### config.mk
export PLATFORM = ihp-sg13g2
export DESIGN_NAME = serial_tx_port
export DESIGN_NICKNAME = d
export VERILOG_FILES = /design/src/rtl/serial_tx_port_pkg.sv /design/src/rtl/serial_tx_port_fifo.sv /design/src/rtl/serial_tx_port.sv
export SDC_FILE = /design/constraint.sdc
export NUM_CORES = 1
export LEC_CHECK = 0
export BUFFER_PORTS_ARGS = -buffer_cell sg13g2_buf_2
export CORE_ASPECT_RATIO = 1.5
export CORE_UTILIZATION = 35
export DETAILED_ROUTE_END_ITERATION = 8
export SLEW_MARGIN = 30
export SYNTH_ARGS = -nofsm -noshare
export SYNTH_HDL_FRONTEND = slang
export SYNTH_SLANG_ARGS = --single-unit
### constraint.sdc
create_clock -name clk -period 1.51 [get_ports clk]
set_input_delay 0.151 -clock clk [delete_from_list [all_inputs] [get_ports clk]]
set_output_delay 0.151 -clock clk [all_outputs]
set_load 0.05 [all_outputs]
### src/rtl/serial_tx_port_pkg.sv
// Shared encodings for the serial transmit port: FSM states, register offsets and
// status-word bit positions.
package serial_tx_port_pkg;

  typedef enum logic [1:0] {
    StIdle  = 2'd0,
    StStart = 2'd1,
    StData  = 2'd2,
    StStop  = 2'd3
  } tx_state_e;

  localparam int unsigned RegTxdata = 0;
  localparam int unsigned RegStatus = 1;

  localparam int unsigned StatFull     = 0;
  localparam int unsigned StatEmpty    = 1;
  localparam int unsigned StatBusy     = 2;
  localparam int unsigned StatOvf      = 3;
  localparam int unsigned StatCountLsb = 4;
  localparam int unsigned StatCountW   = 7;

endpackage

### src/rtl/serial_tx_port_fifo.sv
// Circular-buffer FIFO; a push into a full FIFO is accepted only alongside a pop.
module sync_fifo #(
  parameter int unsigned WIDTH = 8,
  parameter int unsigned DEPTH = 8
) (
  input  logic                     clk,
  input  logic                     reset,
  input  logic                     push,
  input  logic                     pop,
  input  logic [WIDTH-1:0]         wdata,
  output logic [WIDTH-1:0]         rdata,
  output logic                     full,
  output logic                     empty,
  output logic [$clog2(DEPTH):0]   count
);

  localparam int unsigned AW = $clog2(DEPTH);
  localparam int unsigned CW = AW + 1;

  logic [WIDTH-1:0] mem_q [DEPTH];
  logic [AW-1:0]    wr_ptr_q, rd_ptr_q;
  logic [CW-1:0]    count_q;
  logic             do_push, do_pop;

  assign full    = (count_q == CW'(DEPTH));
  assign empty   = (count_q == '0);
  assign count   = count_q;
  assign rdata   = mem_q[rd_ptr_q];
  assign do_pop  = pop && !empty;
  assign do_push = push && (!full || do_pop);

  always_ff @(posedge clk) begin
    if (do_push) mem_q[wr_ptr_q] <= wdata;
  end

  always_ff @(posedge clk) begin
    if (reset) begin
      wr_ptr_q <= '0;
      rd_ptr_q <= '0;
      count_q  <= '0;
    end else begin
      if (do_push) wr_ptr_q <= wr_ptr_q + AW'(1);
      if (do_pop)  rd_ptr_q <= rd_ptr_q + AW'(1);
      count_q <= count_q + CW'(do_push) - CW'(do_pop);
    end
  end

endmodule

### src/rtl/serial_tx_port.sv
// Memory-mapped 8N1 UART transmitter: TXDATA pushes bytes into a FIFO, STATUS reports
// FIFO/FSM state combinationally during a load strobe.
module serial_tx_port
  import serial_tx_port_pkg::*;
#(
  parameter logic [31:0] BASE_ADDR = 32'h0000_0020,
  parameter int unsigned CLK_DIV   = 434,
  parameter int unsigned DEPTH     = 8
) (
  input  logic        clk,
  input  logic        reset,
  input  logic        strobe,
  input  logic        mem_rw,
  input  logic [31:0] d_addr,
  input  logic [31:0] d_wdata,
  output logic [31:0] d_rdata,
  output logic        d_oe,
  output logic        tx
);

  localparam logic [31:0] TxdataAddr = BASE_ADDR + 32'(RegTxdata);
  localparam logic [31:0] StatusAddr = BASE_ADDR + 32'(RegStatus);
  localparam logic [15:0] BaudMax    = 16'(CLK_DIV - 1);

  logic                   sel_data, sel_stat, push, pop, ovf_set, ovf_clr;
  logic                   fifo_full, fifo_empty;
  logic [7:0]             fifo_rdata;
  logic [$clog2(DEPTH):0] fifo_count;
  logic                   ovf_q;
  tx_state_e              state_q;
  logic [15:0]            baud_q;
  logic [2:0]             bit_idx_q;
  logic [7:0]             shift_q;
  logic                   tx_q;
  logic                   unused_wdata;

  assign unused_wdata = ^{d_wdata[31:8]};

  assign sel_data = strobe && (d_addr == TxdataAddr);
  assign sel_stat = strobe && (d_addr == StatusAddr);
  assign push     = sel_data && mem_rw;
  assign ovf_clr  = sel_stat && mem_rw && d_wdata[3];
  // Full FIFO still accepts a byte when the FSM pops in the same cycle.
  assign ovf_set  = push && fifo_full && !pop;
  assign pop      = !fifo_empty &&
                    ((state_q == StIdle) || ((state_q == StStop) && (baud_q == '0)));

  sync_fifo #(
    .WIDTH (8),
    .DEPTH (DEPTH)
  ) u_fifo (
    .clk   (clk),
    .reset (reset),
    .push  (push),
    .pop   (pop),
    .wdata (d_wdata[7:0]),
    .rdata (fifo_rdata),
    .full  (fifo_full),
    .empty (fifo_empty),
    .count (fifo_count)
  );

  assign d_oe = (sel_data || sel_stat) && !mem_rw;
  assign tx   = tx_q;

  always_comb begin
    d_rdata = '0;
    if (sel_stat && !mem_rw) begin
      d_rdata[StatFull]                        = fifo_full;
      d_rdata[StatEmpty]                       = fifo_empty;
      d_rdata[StatBusy]                        = (state_q != StIdle);
      d_rdata[StatOvf]                         = ovf_q;
      d_rdata[StatCountLsb +: StatCountW]      = StatCountW'(fifo_count);
    end
  end

  always_ff @(posedge clk) begin
    if (reset) begin
      ovf_q <= 1'b0;
    end else if (ovf_set) begin
      ovf_q <= 1'b1;
    end else if (ovf_clr) begin
      ovf_q <= 1'b0;
    end
  end

  // tx follows the state one cycle late, so every bit period stays CLK_DIV clocks.
  always_ff @(posedge clk) begin
    if (reset) begin
      state_q   <= StIdle;
      baud_q    <= '0;
      bit_idx_q <= '0;
      shift_q   <= '0;
      tx_q      <= 1'b1;
    end else begin
      unique case (state_q)
        StStart: tx_q <= 1'b0;
        StData:  tx_q <= shift_q[0];
        default: tx_q <= 1'b1;
      endcase
      unique case (state_q)
        StIdle: begin
          if (!fifo_empty) begin
            shift_q <= fifo_rdata;
            baud_q  <= BaudMax;
            state_q <= StStart;
          end
        end
        StStart: begin
          if (baud_q == '0) begin
            baud_q    <= BaudMax;
            bit_idx_q <= '0;
            state_q   <= StData;
          end else begin
            baud_q <= baud_q - 16'd1;
          end
        end
        StData: begin
          if (baud_q == '0) begin
            baud_q  <= BaudMax;
            shift_q <= shift_q >> 1;
            if (bit_idx_q == 3'd7) state_q <= StStop;
            else                   bit_idx_q <= bit_idx_q + 3'd1;
          end else begin
            baud_q <= baud_q - 16'd1;
          end
        end
        StStop: begin
          if (baud_q == '0) begin
            if (!fifo_empty) begin
              shift_q <= fifo_rdata;
              baud_q  <= BaudMax;
              state_q <= StStart;
            end else begin
              state_q <= StIdle;
            end
          end else begin
            baud_q <= baud_q - 16'd1;
          end
        end
        default: state_q <= StIdle;
      endcase
    end
  end

endmodule

### ihp-sg13g2_excerpts/config.mk
# From ihp-sg13g2/config.mk (excerpt)
# The design's config.mk overrides what is set with ?=.
export DONT_USE_CELLS += \
sg13g2_lgcp_1 \
sg13g2_sighold \
sg13g2_slgcp_1 \
sg13g2_dfrbp_2
export CORE_MARGIN ?= 17.5
export PLACE_DENSITY ?= 0.65
export MIN_ROUTING_LAYER    ?= Metal2
export MAX_ROUTING_LAYER    ?= Metal5
### ihp-sg13g2_excerpts/tech.lef
# From ihp-sg13g2/lef/sg13g2_tech.lef (excerpt)
LAYER Metal2
  TYPE ROUTING ;
  DIRECTION VERTICAL ;
  PITCH 0.48 ;
  WIDTH 0.20 ;
END Metal2
LAYER Metal3
  TYPE ROUTING ;
  DIRECTION HORIZONTAL ;
  PITCH 0.42 ;
  WIDTH 0.20 ;
END Metal3
LAYER Metal4
  TYPE ROUTING ;
  DIRECTION VERTICAL ;
  PITCH 0.48 ;
  WIDTH 0.20 ;
END Metal4
LAYER Metal5
  TYPE ROUTING ;
  DIRECTION HORIZONTAL ;
  PITCH 0.42 ;
  WIDTH 0.20 ;
END Metal5
# From ihp-sg13g2/lef/sg13g2_stdcell.lef (excerpt)
SITE CoreSite
  CLASS CORE ;
  SIZE 0.48 BY 3.78 ;
END CoreSite
### ihp-sg13g2_excerpts/setRC.tcl
# From ihp-sg13g2/setRC.tcl (excerpt)
# kohm/um and pF/um, for estimates until the routed wires are extracted.
set_layer_rc -layer Metal2 -resistance 2.53519E-03 -capacitance 1.69121E-04
set_layer_rc -layer Metal3 -resistance 1.54329E-03 -capacitance 1.82832E-04
set_layer_rc -layer Metal4 -resistance 6.31424E-04 -capacitance 1.66454E-04
set_layer_rc -layer Metal5 -resistance 6.84051E-04 -capacitance 8.57431E-05
set_wire_rc -signal -resistance 2.07259E-03 -capacitance 1.73072E-04
set_wire_rc -clock -resistance 2.48603E-03 -capacitance 1.44812E-04
### ihp-sg13g2_excerpts/cells.lib
/* An excerpt, not the whole library; the values are those that the flow read. Cells: for some kinds
   of gate, the type with the most total area after synthesis of run 1. It also covers part of the
   worst setup path after synthesis of run 1. Delay tables are given for some arcs of that path.
   Further tables are examples, with their first few index points only. Everything else is left out.
   */
/* ihp-sg13g2/lib/sg13g2_stdcell_typ_1p20V_25C.lib */
library (sg13g2_stdcell_typ_1p20V_25C) {
  delay_model : table_lookup;
  capacitive_load_unit (1,pf);
  leakage_power_unit : "1pW";
  time_unit : "1ns";
  voltage_unit : "1V";
  nom_temperature : 25;
  nom_voltage : 1.2;
  operating_conditions (sg13g2_stdcell_typ_1p20V_25C) {
    process : 1;
    temperature : 25;
    voltage : 1.2;
  }
  power_lut_template (POWER_7x7ds1) {
    variable_1 : input_transition_time;
    variable_2 : total_output_net_capacitance;
  }
  lu_table_template (TIMING_DELAY_7x7ds1) {
    variable_1 : input_net_transition;
    variable_2 : total_output_net_capacitance;
  }
  power_lut_template (passive_POWER_7x1ds1) {
    variable_1 : input_transition_time;
  }
  cell (sg13g2_a21oi_1) {
    area : 9.072;
    cell_leakage_power : 114.477;
    pin (Y) {
      direction : "output";
      function : "!((A1*A2)+B1)";
    }
    pin (A1) {
      direction : "input";
      capacitance : 0.00301392;
    }
    pin (A2) {
      direction : "input";
      capacitance : 0.00304949;
    }
    pin (B1) {
      direction : "input";
      capacitance : 0.00287829;
    }
  }
  cell (sg13g2_buf_1) {
    area : 7.2576;
    cell_leakage_power : 110.317;
    pin (X) {
      direction : "output";
      function : "A";
    }
    pin (A) {
      direction : "input";
      capacitance : 0.00226339;
    }
  }
  cell (sg13g2_dfrbpq_1) {
    area : 48.9888;
    cell_leakage_power : 510.516;
    pin (Q) {
      direction : "output";
      function : "IQ";
    }
    pin (CLK) {
      direction : "input";
      capacitance : 0.00276968;
      internal_power () {
        rise_power (passive_POWER_7x1ds1) {
          index_1 ("0.0186, 0.0966");
          values ( \
            "0.0110468, 0.0106605" \
          );
        }
      }
    }
    pin (D) {
      direction : "input";
      capacitance : 0.00141962;
    }
    pin (RESET_B) {
      direction : "input";
      capacitance : 0.00508666;
    }
    ff (IQ,IQN) {
      clear : "RESET_B'";
      clocked_on : "CLK";
      next_state : "D";
    }
  }
  cell (sg13g2_mux2_1) {
    area : 18.144;
    cell_leakage_power : 246.339;
    pin (X) {
      direction : "output";
      function : "(!S*A0)+(S*A1)";
      internal_power () {
        related_pin : "S";
        rise_power (POWER_7x7ds1) {
          index_1 ("0.0186, 0.0966, 0.174");
          index_2 ("0.001, 0.0234");
          values ( \
            "0.00907677, 0.00945737", \
            "0.00898543, 0.00934673", \
            "0.00895423, 0.00924473" \
          );
        }
      }
    }
    pin (A0) {
      direction : "input";
      capacitance : 0.00278055;
    }
    pin (A1) {
      direction : "input";
      capacitance : 0.00288461;
    }
    pin (S) {
      direction : "input";
      capacitance : 0.00505031;
    }
  }
  cell (sg13g2_nand2_1) {
    area : 7.2576;
    pin (Y) {
      direction : "output";
      function : "!(A*B)";
      timing () {
        related_pin : "B";
        timing_sense : negative_unate;
        timing_type : combinational;
        cell_fall (TIMING_DELAY_7x7ds1) {
          index_1 ("0.0186, 0.0966, 0.174, 0.3294, 0.6408, 1.263, 2.5074");
          index_2 ("0.001, 0.0234, 0.039, 0.0648, 0.108, 0.18, 0.3");
          values ( \
            "0.0350609, 0.128175, 0.191859, 0.297118, 0.473446, 0.766725, 1.25585", \
            "0.0596944, 0.16506, 0.229528, 0.335047, 0.5114, 0.805367, 1.2942", \
            "0.0739712, 0.196359, 0.264002, 0.370969, 0.547623, 0.84148, 1.33094", \
            "0.0923331, 0.247586, 0.323694, 0.43819, 0.618674, 0.913244, 1.40263", \
            "0.116725, 0.327295, 0.421046, 0.55329, 0.750662, 1.05624, 1.54838", \
            "0.151386, 0.445147, 0.56843, 0.735453, 0.970356, 1.31214, 1.83084", \
            "0.202186, 0.606791, 0.781096, 1.00635, 1.30755, 1.72415, 2.31785" \
          );
        }
      }
    }
    pin (A) {
      direction : "input";
      capacitance : 0.00288593;
    }
    pin (B) {
      direction : "input";
      capacitance : 0.00297812;
    }
  }
  cell (sg13g2_nor2_1) {
    area : 7.2576;
    pin (Y) {
      direction : "output";
      function : "!(A+B)";
      timing () {
        related_pin : "B";
        timing_sense : negative_unate;
        timing_type : combinational;
        cell_rise (TIMING_DELAY_7x7ds1) {
          index_1 ("0.0186, 0.0966, 0.174, 0.3294, 0.6408, 1.263, 2.5074");
          index_2 ("0.001, 0.0234, 0.039, 0.0648, 0.108, 0.18, 0.3");
          values ( \
            "0.0354437, 0.167884, 0.257977, 0.406183, 0.654438, 1.06774, 1.75696", \
            "0.0583183, 0.203188, 0.293381, 0.442158, 0.690831, 1.10461, 1.79402", \
            "0.0706742, 0.236449, 0.327929, 0.476635, 0.725244, 1.14, 1.82824", \
            "0.0875366, 0.294866, 0.395804, 0.54924, 0.798443, 1.21217, 1.90141", \
            "0.110238, 0.382659, 0.507416, 0.682432, 0.944948, 1.36212, 2.05097", \
            "0.139966, 0.503209, 0.664244, 0.885028, 1.19355, 1.64636, 2.34522", \
            "0.178398, 0.659607, 0.878351, 1.16965, 1.5666, 2.11326, 2.89652" \
          );
        }
      }
    }
    pin (A) {
      direction : "input";
      capacitance : 0.00304068;
    }
    pin (B) {
      direction : "input";
      capacitance : 0.00291906;
    }
  }
  cell (sg13g2_nor3_1) {
    area : 9.072;
    pin (Y) {
      direction : "output";
      function : "!(A+B+C)";
      timing () {
        related_pin : "A";
        timing_sense : negative_unate;
        timing_type : combinational;
        cell_rise (TIMING_DELAY_7x7ds1) {
          index_1 ("0.0186, 0.0966, 0.174, 0.3294, 0.6408, 1.263, 2.5074");
          index_2 ("0.001, 0.0234, 0.039, 0.0648, 0.108, 0.18, 0.3");
          values ( \
            "0.0767666, 0.275602, 0.412142, 0.637529, 1.01487, 1.64369, 2.69153", \
            "0.10234, 0.302984, 0.439952, 0.666129, 1.04405, 1.67329, 2.72087", \
            "0.117871, 0.324683, 0.461865, 0.68812, 1.06613, 1.6956, 2.74491", \
            "0.138629, 0.36402, 0.503558, 0.730314, 1.10864, 1.73853, 2.78774", \
            "0.162883, 0.429912, 0.579687, 0.813857, 1.19485, 1.82446, 2.87327", \
            "0.189889, 0.530382, 0.701577, 0.958264, 1.3575, 1.99605, 3.04455", \
            "0.23146, 0.67351, 0.885641, 1.18532, 1.63072, 2.31122, 3.38852" \
          );
        }
      }
    }
    pin (A) {
      direction : "input";
      capacitance : 0.00301098;
    }
    pin (B) {
      direction : "input";
      capacitance : 0.00302226;
    }
    pin (C) {
      direction : "input";
      capacitance : 0.00289876;
    }
  }
}
# Word level (Yosys, flattened, before mapping)
# Memory sizes are Yosys's and may differ from the RTL's. A register that Yosys moved wholly into a read port is not among the register bits.
# Cells that the tools add are included.
# Widths: inputs -> output; s select.
[classes] addsub=6 n_mux=27 eq_ne=13 n_reduce_logical=31
[op_table] op="$eq 32x6->1 const B" count=2
[op_table] op="$mux 16" count=3
[op_table] op="$pmux 16 s3" count=1
[op_table] op="$mux 8" count=4
[op_table] op="$pmux 8 s3" count=1
[op_table] op="$logic_not 16->1" count=1
[op_table] op="$sub 16x1->16 const B" count=1
[op_table] op="$mux 3" count=5
[op_table] op="$logic_and 1x1->1" count=13
[op_table] op="$mux 2" count=5
[op_table] op="$ne 2x2->1 const B" count=5
[op_table] op="$add 3x1->3 const B" count=3
[op_table] op="$pmux 2 s4" count=1
[op_table] op="$pmux 3 s2" count=1
[op_table] op="$reduce_bool 2->1" count=3
[op_table] op="$mux 1" count=5
[op_table] op="$reduce_and 5->1" count=1
[op_table] op="$add 4x1->4" count=1
[op_table] op="$eq 2x2->1 const B" count=2
[op_table] op="$eq 4x4->1 const B" count=1
[op_table] op="$logic_not 1->1" count=4
[op_table] op="$logic_not 4->1" count=1
[op_table] op="$reduce_and 4->1" count=1
[op_table] op="$sub 4x1->4" count=1
[op_table] op="9 further kinds" count=11
[totals] in_bits=68 ff_bits=41 mem_count=1 ram_bits=64 out_inout_bits=34
[mem_list] memory="u_fifo.mem_q" words=8 word_bits=8 read_ports=1 rd_ports_with_merged_regs=1 wr=1 line_no="serial_tx_port_fifo.sv:20" text="logic [WIDTH-1:0] mem_q [DEPTH];"

# Logic depth before layout (Yosys ltp)
# Gate-level depths: netlist of run 1.
[logic_depth] ltp_word=9 mapped_depth=10 ltp_nobuf=6

# Cells and area by module
# A second synthesis of run 1 with hierarchy kept.
[unflattened] hier_cells=536 area_unflattened_um2=10505.1
[by_module_without_submodules] module="sync_fifo" area_per_inst_um2=6604.4 seq_area_each_um2=3772.1 instances=1 cells_each=249
[by_module_without_submodules] module="serial_tx_port" area_per_inst_um2=3900.7 seq_area_each_um2=1518.7 instances=1 cells_each=287

# Least setup slack after synthesis of run 1
# No wires, ideal clock.
[synth_timing] path_type="input -> output" start="input port d_addr[25]" end="output port d_rdata[4]" cell_stages=6 path_slack_ns=-0.249 t_arrival_ns=1.608 cell_sequence="nor4_1 > nand4_1 > nor3_1 > nor2b_1 > nand2_1 > nor2_1"
[synth_via] elab_chain_len=4
[synth_rtl] item="from (decl)" line_no="serial_tx_port.sv:14" text="input logic [31:0] d_addr,"
[synth_rtl] item="$eq 32x6->1" line_no="serial_tx_port.sv:40" text="assign sel_stat = strobe && (d_addr == StatusAddr);"
[synth_rtl] item="$logic_and 1x1->1" line_no="serial_tx_port.sv:40"
[synth_rtl] item="$logic_and 1x1->1" line_no="serial_tx_port.sv:68" text="if (sel_stat && !mem_rw) begin"
[synth_rtl] item="$mux 8" line_no="serial_tx_port.sv:68"
[synth_rtl] item="to (decl)" line_no="serial_tx_port.sv:16" text="output logic [31:0] d_rdata,"
# Every way passes these cells.

# Final worst setup path of run 1
[layout_timing] start="register baud_q[9]" end="memory u_fifo.mem_q[2][3]"
[layout_via] elab_chain_len=9
[layout_rtl] item="from (decl)" line_no="serial_tx_port.sv:31" text="logic [15:0] baud_q;"
[layout_rtl] item="from (signal assigned)" line_no="serial_tx_port.sv:105" text="baud_q <= BaudMax;"
[layout_rtl] item="from (signal assigned)" line_no="serial_tx_port.sv:111" text="baud_q <= BaudMax;"
[layout_rtl] item="from (signal assigned)" line_no="serial_tx_port.sv:115" text="baud_q <= baud_q - 16'd1;"
[layout_rtl] item="$logic_not 16->1" line_no="serial_tx_port.sv:46" text="((state_q == StIdle) || ((state_q == StStop) && (baud_q == '0)));"
[layout_rtl] item="$logic_and 1x1->1" line_no="serial_tx_port.sv:46"
[layout_rtl] item="$logic_or 1x1->1" line_no="serial_tx_port.sv:46"
[layout_rtl] item="$logic_and 1x1->1" line_no="serial_tx_port.sv:45" text="assign pop = !fifo_empty &&"
[layout_rtl] item="$logic_and 1x1->1" line_no="serial_tx_port_fifo.sv:29" text="assign do_pop = pop && !empty;"
[layout_rtl] item="$logic_or 1x1->1" line_no="serial_tx_port_fifo.sv:30" text="assign do_push = push && (!full || do_pop);"
[layout_rtl] item="$logic_and 1x1->1" line_no="serial_tx_port_fifo.sv:30"
[layout_rtl] item="$mux 1" line_no="serial_tx_port_fifo.sv:33" text="if (do_push) mem_q[wr_ptr_q] <= wdata;"
[layout_rtl] item="$mux 1 (implied by the code)" line_no="serial_tx_port_fifo.sv:33"
[layout_rtl] item="to (decl)" line_no="serial_tx_port_fifo.sv:20"
# Every way passes these cells.

# Use of the excerpt's cells after synthesis of run 1
[synth_cells_by_type] cell_type="dfrbpq_1" count=108 total_area_um2=5290.8
[synth_cells_by_type] cell_type="mux2_1" count=75 total_area_um2=1360.8
[synth_cells_by_type] cell_type="buf_1" count=57 total_area_um2=413.7
[synth_cells_by_type] cell_type="a21oi_1" count=39 total_area_um2=353.8
[synth_cells_by_type] cell_type="nor2_1" count=44 total_area_um2=319.3
[synth_cells_by_type] cell_type="nand2_1" count=19 total_area_um2=137.9
[synth_cells_by_type] cell_type="nor3_1" count=13 total_area_um2=117.9
[synth_cells_by_type] cell_type="other types (27)" count=179 total_area_um2=2374.7
[synth_cells_by_type] cell_type="all cells" count=534 total_area_um2=10369.0

# Slew, load and delay along the worst setup path after synthesis of run 1
# No wires, ideal clock.
[synth_path_start] path_type="input -> output" port_arrival_ns=0.1510
[synth_arcs] cell_type="nor4_1" pins="A->Y" edges="fall->rise" input_transition_ns=0.0000 fanout=1 load_cap_pF=0.0031 cell_delay_ns=0.1351
[synth_arcs] cell_type="nand4_1" pins="D->Y" edges="rise->fall" input_transition_ns=0.1148 fanout=3 load_cap_pF=0.0086 cell_delay_ns=0.1753
[synth_arcs] cell_type="nor3_1" pins="A->Y" edges="fall->rise" input_transition_ns=0.1407 fanout=2 load_cap_pF=0.0054 cell_delay_ns=0.1514
[synth_arcs] cell_type="nor2b_1" pins="B_N->Y" edges="rise->rise" input_transition_ns=0.1170 fanout=3 load_cap_pF=0.0557 cell_delay_ns=0.4288
[synth_arcs] cell_type="nand2_1" pins="B->Y" edges="rise->fall" input_transition_ns=0.4672 fanout=4 load_cap_pF=0.0120 cell_delay_ns=0.1918
[synth_arcs] cell_type="nor2_1" pins="B->Y" edges="fall->rise" input_transition_ns=0.1357 fanout=1 load_cap_pF=0.0500 cell_delay_ns=0.3743
[synth_path_end] t_arrival_ns=1.6077 required_ns=1.3590 path_slack_ns=-0.2487

==> results of run 1 <==
power groups by stage:
stage / clock, mW / sequential (mW) / combinational, mW
after global placement: 0 / 4.39 / 2.50
after CTS: 2.45 / 4.36 / 2.57
after detailed placement: 0 / 4.40 / 2.55
final: 2.40 / 4.36 / 2.74
after floorplan: 0 / 4.37 / 1.87
after global routing: 2.56 / 4.39 / 2.97
area by class of cell:
| class | instances | area (um^2) | share of cell area (%) |
|---|---|---|---|
| Clock inverter | 4 | 21.8 | 0.167 |
| Tie cell | 132 | 958 | 7.37 |
| Sequential cell | 108 | 5300 | 40.7 |
| Multi-Input combinational cell | 341 | 4490 | 34.5 |
| Timing Repair Buffer | 140 | 1420 | 11.0 |
| Inverter | 12 | 65.3 | 0.502 |
| Clock buffer | 17 | 749 | 5.76 |
cell usage after synthesis, types with 4 or more instances:
library cell	number
mux4_1	16
nand3_1	7
inv_1	12
nor4_1	11
nand2_1	19
dfrbpq_1	108
nand2b_1	4
mux2_1	75
nor2b_1	15
and2_1	16
nor2_1	44
a21oi_1	39
a22oi_1	8
nor4_2	7
nor3_1	13
a221oi_1	4
nand4_1	9
a21o_1	5
o21ai_1	26
buf_1	57
or3_1	4
buf_4	11
worst max-delay path, stage by stage, from the launching register on:
cell and delay [ps]:
dfrbpq_2 180, or4_1 230, nor4_2 140, nand4_1 160, buf_4 110, a21o_2 170, nor4_2 160, buf_8 140
mux2_1 160
metal layers:
layer,routed length [um],up-vias
Metal3,7090,85
Metal4,507,0
Metal5,0,-
Metal1,-,2279
Metal2,11300,1983
stage by stage:
step	utilization [%]	setup WS, ps	hold WS (ps)	instances	TNS, ps
2_1_floorplan	-	-54.3	272	664	-1880
3_3_place_gp	40.9	-79.5	293	723	-2050
3_5_place_dp	40.9	-128	301	723	-3490
4_1_cts	43.7	-97.2	84.9	746	-1600
5_1_grt	44.6	-153	75.5	754	-8780
6_report	44.6	-72.8	105	754	-1550
flip-flops by register name, summed over array words and instances, names as in the netlist, named ones only:
| signal | count |
|---|---|
| u_fifo.mem_q | 64 |
| u_fifo.wr_ptr_q | 3 |
| u_fifo.rd_ptr_q | 3 |
| tx | 1 |
| ovf_q | 1 |
| state_q | 2 |
| shift_q | 8 |
| u_fifo.count | 4 |
| bit_idx_q | 3 |
| baud_q | 16 |
cell families (layout without fill, tap and decap cells):
| family | Yosys count | in the layout |
|---|---|---|
| other | 2 | 132 |
| AOI/OAI and AO/OA | 83 | 83 |
| DFF | 108 | 108 |
| muxes | 91 | 91 |
| and+or+nand+nor | 162 | 162 |
| buffers and inverters | 83 | 173 |
| xor gates and xnor gates | 5 | 5 |
worst max-delay path by stage:
stage / from / to / slack [ps] / cells after the start
final: baud_q[9] / u_fifo.mem_q[2][3] / -70 / 8
after global routing: baud_q[9] / u_fifo.mem_q[2][5] / -150 / 8
after detailed placement: d_addr[26] / u_fifo.count[1] / -130 / 8
after global placement: d_addr[25] / u_fifo.count[1] / -80 / 8
after floorplan: d_addr[25] / d_rdata[0] / -50 / 6
after CTS: baud_q[9] / u_fifo.mem_q[2][5] / -100 / 8
what timing repair did:
action,in CTS,in global routing
setup endpoints to repair,71,97
cloned,0,0
setup buffers,2,8
resized for setup,6,37
pin swaps,3,15
endpoints found under the hold margin,0,0
==> summary.txt, run 1 <==
Post-Syn Area -> 10,400 um^2
port bufs -> 53
Routed WL per cell -> 25.1 um
share of the synthesized area in the top cell type -> 51.0%
IR drop worst, VDD -> 0.0136 V
Seq pwr share -> 45.9%
clk sinks -> 108
DR vias/cell -> 5.77
worst slew pin tran -> 321 ps
pins over their fanout limit -> 1
final wirelength -> 18,900 um
HP Class -> input pin to register
post-synthesis compound-gate area fraction -> 7.84%
GRT Metal3 Usage -> 7.99%
Area Overhead vs Synth -> 25.4%
TritonCTS clock tree -> done
Skew-Pair Late Insertion Delay -> 290 ps
total I/O pin count -> 102
Metal2 Usage GRT -> 16.8%
# rows -> 55
vias in the first global route -> 4,503
most frequent cells in the layout -> tiehi, dfrbpq_1, mux2_1, buf_1, buf_2
gpl congestion -> 0.448
largest family of logic cells by synthesized area -> multiplexers
gate count after technology mapping -> 534
sequential-to-total area share from yosys stat -> 51.0%
hpwl dp -> 14,600 um
simple-gate share of the synthesized area -> 14.9%
Internal -> 7.15 mW
Pwr Total -> 9.50 mW
status -> finished, violations left
min Tclk post-route -> 1580 ps
post-detailed-route count of antenna-violating nets -> 0
mean area per synthesized cell -> 19.4 um^2
max-cap viol count -> 0
vias -> 4,347
sw frac -> 24.7%
Worst R2R End -> u_fifo.mem_q[2][3]
clock power share -> 25.3%
count of final hold-check violations -> 0
fmax -> 632 MHz
Final Worst Setup Slack -> -72.8 ps
Residual DRC -> 0
Crit Path Category -> register to register
hold buffers post-CTS -> 0
Yosys reg bits -> 108
CTS Buffer Depth -> 2
total grt overflow -> 0
Worst Path Required -> 1680 ps
Worst Hold Path EP -> u_fifo.mem_q[5][1]
first-pass GRT wire length -> 29,900 um
core area -> 29,100 um^2
Slew Limit Fails -> 0
grt peak-use layer -> Metal2
Cells on Worst Hold Path -> 2
Inserted Clock Buffers -> 17
cell taking the most area after synthesis -> dfrbpq_1
Metal4 Usage GRT -> 0.0206%
CTS Root Cell -> buf_8
Sw Pwr -> 2.34 mW
RSZ-0062 raised after global routing -> yes
R2R depth -> 8
Crit. End Element -> register
top cells by area, synth -> dfrbpq_1, mux2_1, mux4_1, buf_1, a21oi_1
Die Ht -> 246 um
multiplexer share of the synthesized area -> 19.0%
Iter 0 DRT Violations -> 234
Die W -> 176 um
skew final -> 3.97 ps
xor/xnor cell area share of the yosys netlist -> 0.700%
Comb pwr share -> 28.8%
most common cell after layout, fill and taps aside -> tiehi
largest net degree at the start of global routing -> 17
Lkg Pwr -> 1090 nW
pwr dens -> 731 nW/um^2
Cell variety after synth -> 34
H-tree levels -> 4
initial core utilization -> 35.6%
diode count -> 0
synth warn -> 1
Startpoint Class -> register
worst hold start -> d_wdata[1]
data arrival time of the worst path -> 1750 ps
reg2reg start -> baud_q[9]
CP max FO -> 8
prevailing post-synth register cell -> dfrbpq_1
relative max-transition margin -> 87.2%
violated checks -> max-fanout violations, negative setup slack
final setup vio count -> 37
area of the die -> 43,100 um^2
CTS clk-pin slew, worst paths -> 30 ps
antenna violations before repair -> 0
crit share post-route -> 105%
share of post-route cells with drive strength above 1 -> 16.4%
dpl cell area -> 11,900 um^2
net count reported at finish -> 820
fin area -> 13,000 um^2
Reg2Reg Setup Slack -> -70 ps
Fill cells -> 1,699
All-Layer GR Usage -> 5.96%
Tap Count -> 0
Pre-antenna DRT Iters -> 4
Note: power is estimated with default switching activity, not from simulation.
==> run 2, diff against run 1 <==
ABC_AREA = 1   (was unset)
CORE_ASPECT_RATIO = unset   (was 1.5)
==> run 2 against run 1 <==
Compared with the run above: the flow still finishes with violations (max-fanout violations, negative setup slack); setup slack got worse by 430 ps; register-to-register slack worse by 430 ps; routed wire length up 10%; final cell count increased by 32%; largest power group unchanged; die area decreased by 1.7%.
==> summary.txt, run 2 <==
Area Overhead vs Synth -> 37.6% (was 25.4%)
Iter 0 DRT Violations -> 255 (was 234)
fmax -> 496 MHz (was 632 MHz)
hold buffers post-CTS -> 0 (unchanged)
Yosys reg bits -> 108 (unchanged)
gpl congestion -> 0.471 (was 0.448)
core area -> 28,300 um^2 (was 29,100 um^2)
Final Worst Setup Slack -> -506 ps (was -72.8 ps)
hpwl dp -> 15,300 um (was 14,600 um)
diode count -> 0 (unchanged)
Metal4 WL -> 762 um (was 507 um)
Setup WS pre-CTS -> -472 ps (was -128 ps)
RSZ-0062 raised after global routing -> yes (unchanged)
Regs by FF count -> u_fifo.mem_q x64, baud_q x16, shift_q x8 (unchanged)
vias -> 5,193 (was 4,347)
Inserted Clock Buffers -> 17 (unchanged)
Internal -> 7.35 mW (was 7.15 mW)
port bufs -> 53 (unchanged)
most frequent cells in the layout -> tiehi, dfrbpq_1, o21ai_1, buf_1, nand2_1 (was tiehi, dfrbpq_1, mux2_1, buf_1, buf_2)
most instantiated cells after synthesis -> nand2_1, dfrbpq_1, o21ai_1 (was dfrbpq_1, mux2_1, buf_1)
largest net degree at the start of global routing -> 17 (unchanged)
area of the die -> 42,400 um^2 (was 43,100 um^2)
share of post-route cells with drive strength above 1 -> 21.5% (was 16.4%)
worst slew pin tran -> 224 ps (was 321 ps)
antenna violations before repair -> 0 (unchanged)
Pre-antenna DRT Iters -> 4 (unchanged)
synth warn -> 1 (unchanged)
skew final -> 6.41 ps (was 3.97 ps)
total I/O pin count -> 102 (unchanged)
max reg flops -> 64 (unchanged)
mean area per synthesized cell -> 14.8 um^2 (was 19.4 um^2)
pins over their fanout limit -> 1 (unchanged)
data arrival time of the worst path -> 2190 ps (was 1750 ps)
Seq pwr share -> 43.9% (was 45.9%)
CTS Root Cell -> buf_8 (unchanged)
Worst Path Required -> 1690 ps (was 1680 ps)
CTS Buffer Depth -> 2 (unchanged)
Cell variety after synth -> 31 (was 34)
reg2reg start -> baud_q[1] (was baud_q[9])
Lkg Pwr -> 984 nW (was 1090 nW)
crit share post-route -> 134% (was 105%)
Metal3 wire length -> 9500 um (was 7090 um)
CTS clk-pin slew, worst paths -> 30 ps (about the same)
Fill cells -> 1,622 (was 1,699)
Slew Limit Fails -> 0 (unchanged)
area of the multi-input gates -> 4230 um^2 (was 4490 um^2)
Die W -> 206 um (was 176 um)
TritonCTS clock tree -> done (unchanged)
min Tclk post-route -> 2020 ps (was 1580 ps)
vias in the first global route -> 5,179 (was 4,503)
count leader, synth -> nand2_1 (was dfrbpq_1)
pwr dens -> 714 nW/um^2 (was 731 nW/um^2)
violated checks -> max-fanout violations, negative setup slack (unchanged)
Crit Path Category -> register to register (unchanged)
sequential-to-total area share from yosys stat -> 51.7% (was 51.0%)
final wirelength -> 20,900 um (was 18,900 um)
cell taking the most area after synthesis -> dfrbpq_1 (unchanged)
sw frac -> 26.8% (was 24.7%)
status -> finished, violations left (unchanged)
Hold WS -> 20.8 ps (was 105 ps)
Metal2 WL -> 10,600 um (was 11,300 um)
end-of-flow core utilization -> 49.7% (was 44.6%)
Startpoint Class -> register (unchanged)
Crit. End Element -> register (unchanged)
Skew-Pair Late Insertion Delay -> 300 ps (was 290 ps)
share of the synthesized area in the top cell type -> 51.7% (was 51.0%)
clock power share -> 25.1% (was 25.3%)
initial core utilization -> 36.1% (was 35.6%)
most common cell after layout, fill and taps aside -> tiehi (unchanged)
clk sinks -> 108 (unchanged)
Tap Count -> 0 (unchanged)
net count reported at finish -> 1,052 (was 820)
# rows -> 44 (was 55)
Sw Pwr -> 2.70 mW (was 2.34 mW)
Residual DRC -> 0 (unchanged)
final setup vio count -> 107 (was 37)
HP Class -> input pin to register (unchanged)
gate count after technology mapping -> 692 (was 534)
crit path launch -> baud_q[1] (was baud_q[9])
top cells by area, synth -> dfrbpq_1, o21ai_1, nand2_1, a21oi_1, inv_1 (was dfrbpq_1, mux2_1, mux4_1, buf_1, a21oi_1)
worst hold start -> reset (was d_wdata[1])
Comb pwr share -> 31.0% (was 28.8%)
setup tns final -> -38,710 ps (was -1550 ps)
IR drop worst, VDD -> 0.0175 V (was 0.0136 V)
Routed WL per cell -> 20.9 um (was 25.1 um)
H-tree levels -> 4 (unchanged)
prevailing post-synth register cell -> dfrbpq_1 (unchanged)
Register Area -> 5300 um^2 (unchanged)
Post-Syn Area -> 10,200 um^2 (was 10,400 um^2)
CP max FO -> 3 (was 8)
max-cap viol count -> 0 (unchanged)
All-Layer GR Usage -> 6.38% (was 5.96%)
first-pass GRT wire length -> 31,800 um (was 29,900 um)
largest register by flop count -> u_fifo.mem_q (unchanged)
Die Ht -> 206 um (was 246 um)
relative max-transition margin -> 91.1% (was 87.2%)
total grt overflow -> 0 (unchanged)
DR vias/cell -> 5.21 (was 5.77)
Pwr Total -> 10.1 mW (was 9.50 mW)
count of final hold-check violations -> 0 (unchanged)
post-detailed-route count of antenna-violating nets -> 0 (unchanged)
run 2: logic make-up after synthesis:
group | Yosys count | share of synthesized area (%)
AO/OA/AOI/OAI | 188 | 17.5
XOR/XNOR | 5 | 0.709
buffers and inverters | 140 | 9.26
flip-flops | 108 | 51.7
multiplexers | 5 | 0.887
other | 2 | 0.142
AND/OR/NAND/NOR | 244 | 19.8
run 2: worst paths after layout:
kind                             end  slack [ps]  cells after the start
setup reg to reg          baud_q[15]        -510                     20
hold reg to reg   u_fifo.rd_ptr_q[2]         280                      1
setup / recovery          baud_q[15]        -510                     20
hold / removal            state_q[1]          20                      2
run 2: area by class of cell:
class / instances / share of cell area, %
flip-flops and latches: 108 / 37.6
multi-input cells: 442 / 30.1
repair buffers: 202 / 16.1
tie cells: 132 / 6.80
clock buffers: 28 / 5.89
inverters: 81 / 3.39
clock inverters: 4 / 0.155
run 2: critical path: stages, from the launching register on:
cell      delay, ps
dfrbpq_2        180
nor2_2           60
nand4_1         150
nor3_2          100
nand3_1         140
nor3_2          110
nand3_1         130
nor3_2          140
buf_2           120
buf_1            60
buf_1            60
buf_1            70
buf_1            70
buf_1            90
buf_1            80
buf_1            60
buf_1            70
buf_1            70
inv_1            30
a21oi_1          70
nor3_1           50
run 2: power by group through the flow:
stage / logic (mW) / clock network, mW / registers, mW
after CTS: 2.70 / 2.58 / 4.40
after global placement: 2.39 / 0 / 4.43
after global routing: 3.42 / 2.68 / 4.43
after floorplan: 1.60 / 0 / 4.41
final: 3.12 / 2.53 / 4.41
after detailed placement: 2.42 / 0 / 4.43
run 2: through the flow:
stage	cell area, um^2	cells
after detailed placement	12300	932
after global routing	14100	997
after floorplan	11200	822
after CTS	13600	994
after global placement	12300	932
final	14100	997
run 2: per-layer routing:
metal	up-vias	global-route usage, %	part of all wire, %
Metal2	2291	15.1	51
Metal4	0	0.0944	3.7
Metal1	2808	-	-
Metal3	94	10.7	46
Metal5	-	0	0
run 2: repair_timing:
action	CTS	global route
endpoints found under the setup margin	106	109
hold endpoints to repair	0	0
setup buffers	35	11
gates resized for setup	38	88
pin swaps	5	11
==> run 3, diff against run 2 <==
ABC_AREA = unset   (was 1)
==> run 3 against run 2 <==
Compared with the run above: the run still ends with max-fanout violations, negative setup slack unresolved; critical path type unchanged; sequential share of layout area grew 3.7 points; register-to-register slack better by 400 ps; sequential cell count unchanged; count of clock-buffer cells in the layout shrank 11; final area is 8.9% lower; die area rose by 1.1%; critical path depth is 12 lower; fmax increased by 25%; first-iteration DRC count decreased by 25%; routed wire length is 15% lower.
==> summary.txt, run 3 (synthesized netlist as in run 1, its figures left out) <==
vias -> 4,102 (was 5,193)
TritonCTS clock tree -> done (unchanged)
Register Area -> 5300 um^2 (unchanged)
Die W -> 207 um (was 206 um)
pins over their fanout limit -> 1 (unchanged)
Comb pwr share -> 29.0% (was 31.0%)
relative max-transition margin -> 88.0% (was 91.1%)
fmax -> 619 MHz (was 496 MHz)
worst slew pin tran -> 300 ps (was 224 ps)
Internal -> 7.17 mW (was 7.35 mW)
final wirelength -> 17,600 um (was 20,900 um)
total grt overflow -> 0 (unchanged)
crit share post-route -> 107% (was 134%)
most frequent cells in the layout -> tiehi, dfrbpq_1, mux2_1, buf_2, buf_1 (was tiehi, dfrbpq_1, o21ai_1, buf_1, nand2_1)
Tap Count -> 0 (unchanged)
status -> finished, violations left (unchanged)
Setup WS pre-CTS -> -165 ps (was -472 ps)
Area Overhead vs Synth -> 23.8% (was 37.6%)
Regs by FF count -> u_fifo.mem_q x64, baud_q x16, shift_q x8 (unchanged)
final std cells w/o fill -> 751 (was 997)
total I/O pin count -> 102 (unchanged)
dpl cells -> 719 (was 932)
Hold WS -> 107 ps (was 20.8 ps)
All-Layer GR Usage -> 5.63% (was 6.38%)
sw frac -> 24.6% (was 26.8%)
most common cell after layout, fill and taps aside -> tiehi (unchanged)
CTS clk-pin slew, worst paths -> 30 ps (about the same)
HP Class -> input pin to register (unchanged)
dpl cell area -> 11,900 um^2 (was 12,300 um^2)
share of post-route cells with drive strength above 1 -> 16.0% (was 21.5%)
H-tree levels -> 4 (unchanged)
count of final hold-check violations -> 0 (unchanged)
fin area -> 12,800 um^2 (was 14,100 um^2)
initial core utilization -> 35.5% (was 36.1%)
end-of-flow core utilization -> 43.9% (was 49.7%)
pwr dens -> 741 nW/um^2 (was 714 nW/um^2)
IR drop worst, VDD -> 0.0106 V (was 0.0175 V)
area of the die -> 42,900 um^2 (was 42,400 um^2)
cells along the critical path -> or4_1 -> nor4_2 -> nand4_1 -> buf_4 -> a21o_2 -> nor4_2 -> buf_8 -> mux2_1 (was nor2_2 -> nand4_1 -> nor3_2 -> nand3_1 -> nor3_2 -> nand3_1 -> nor3_2 -> buf_2 -> buf_1 -> buf_1 -> buf_1 -> buf_1 -> buf_1 -> buf_1 -> buf_1 -> buf_1 -> buf_1 -> inv_1 -> a21oi_1 -> nor3_1)
violated checks -> max-fanout violations, negative setup slack (unchanged)
Skew-Pair Late Insertion Delay -> 300 ps (about the same)
Fill cells -> 1,730 (was 1,622)
CP most frequent cell -> nor4_2 (was buf_1)
gpl congestion -> 0.453 (was 0.471)
Pre-antenna DRT Iters -> 4 (unchanged)
area of the multi-input gates -> 4470 um^2 (was 4230 um^2)
first-pass GRT wire length -> 27,900 um (was 31,800 um)
Residual DRC -> 0 (unchanged)
post-detailed-route count of antenna-violating nets -> 0 (unchanged)
core area -> 29,200 um^2 (was 28,300 um^2)
diode count -> 0 (unchanged)
largest register by flop count -> u_fifo.mem_q (unchanged)
Sw Pwr -> 2.34 mW (was 2.70 mW)
net count reported at finish -> 817 (was 1,052)
largest net degree at the start of global routing -> 17 (unchanged)
Final Worst Setup Slack -> -105 ps (was -506 ps)
Inserted Clock Buffers -> 17 (unchanged)
CTS Buffer Depth -> 2 (unchanged)
Buf/Inv on CP -> 2 (was 11)
final setup vio count -> 69 (was 107)
max-cap viol count -> 0 (unchanged)
CTS Root Cell -> buf_8 (unchanged)
hold buffers post-CTS -> 0 (unchanged)
Crit Path Category -> register to register (unchanged)
port bufs -> 53 (unchanged)
vias in the first global route -> 4,340 (was 5,179)
clk sinks -> 108 (unchanged)
hpwl dp -> 13,600 um (was 15,300 um)
CP max FO -> 8 (was 3)
Slew Limit Fails -> 0 (unchanged)
reg2reg start -> baud_q[9] (was baud_q[1])
RSZ-0062 raised after global routing -> yes (unchanged)
CP delay by family, top -> simple AND/OR/NAND/NOR gates (unchanged)
Seq pwr share -> 45.7% (was 43.9%)
Die Ht -> 207 um (was 206 um)
crit path launch -> baud_q[9] (was baud_q[1])
# rows -> 45 (was 44)
Worst path slowest cell -> or4_1 (was dfrbpq_2)
Startpoint Class -> register (unchanged)
Routed WL per cell -> 23.5 um (was 20.9 um)
Crit. End Element -> register (unchanged)
data arrival time of the worst path -> 1790 ps (was 2190 ps)
Worst Path Required -> 1690 ps (about the same)
Iter 0 DRT Violations -> 191 (was 255)
clock power share -> 25.3% (was 25.1%)
worst hold start -> d_wdata[1] (was reset)
min Tclk post-route -> 1610 ps (was 2020 ps)
CP max stage delay -> 230 ps (was 180 ps)
max reg flops -> 64 (unchanged)
DR vias/cell -> 5.46 (was 5.21)
antenna violations before repair -> 0 (unchanged)
Lkg Pwr -> 1090 nW (was 984 nW)
skew final -> 9.66 ps (was 6.41 ps)
==> run 3: changes by cell type in the layout (fill, tap and decap cells not counted), sizes merged, moves of 16 or more <==
cell   before  now
a21oi      60   40
inv        85   16
o21ai     104   26
nand2     122   19
mux2        5   75
buf       230  154
mux4        0   16
==> run 3: worst register-to-register path, stage by stage (launching register included) <==
cell and delay [ps]:
dfrbpq_2 180, or4_1 230, nor4_2 160, nand4_1 170
buf_4 120, a21o_2 170, nor4_2 170, buf_8 140
mux2_1 170
==> run 3: layer usage <==
metal,vias to the layer above,global-route usage (%),wire [um]
Metal5,-,0,21
Metal2,1785,14.2,9960
Metal4,6,0,118
Metal1,2272,-,-
Metal3,39,8.83,7540
==> run 3: path summary, 6_finish.rpt <==
path,to,slack (ps),cells past startpoint
worst min-delay path,u_fifo.mem_q[1][1],110,2
worst max-delay path,u_fifo.mem_q[0][6],-100,8
worst max register to register,u_fifo.mem_q[0][6],-100,8
worst min register to register,ovf_q,300,2
==> run 3: timing repair <==
| item | in CTS | in global routing |
|---|---|---|
| pin swaps | 4 | 13 |
| setup buffers | 2 | 11 |
| endpoints found under the setup margin | 64 | 102 |
| resized for setup | 3 | 21 |
==> run 3: per-stage QoR <==
step	power, mW	TNS [ps]
2_1_floorplan	6.24	-1880
3_3_place_gp	6.92	-5140
5_1_grt	9.94	-13290
6_report	9.51	-3480
3_5_place_dp	6.95	-6020
4_1_cts	9.38	-3810
==> run 3: layout make-up <==
class                   instances  area share [%]
flip-flops and latches        108            41.3
multi-input cells             341            34.8
repair buffers                137            9.92
tie cells                     132            7.46
clock buffers                  17            5.84
inverters                      12           0.509
clock inverters                 4           0.170
==> run 3: power groups by stage <==
stage / logic [mW] / clock network [mW] / registers, mW
2_1_floorplan: 1.87 / 0 / 4.37
3_3_place_gp: 2.55 / 0 / 4.37
3_5_place_dp: 2.57 / 0 / 4.38
4_1_cts: 2.59 / 2.45 / 4.34
5_1_grt: 3.01 / 2.56 / 4.37
6_report: 2.76 / 2.40 / 4.35
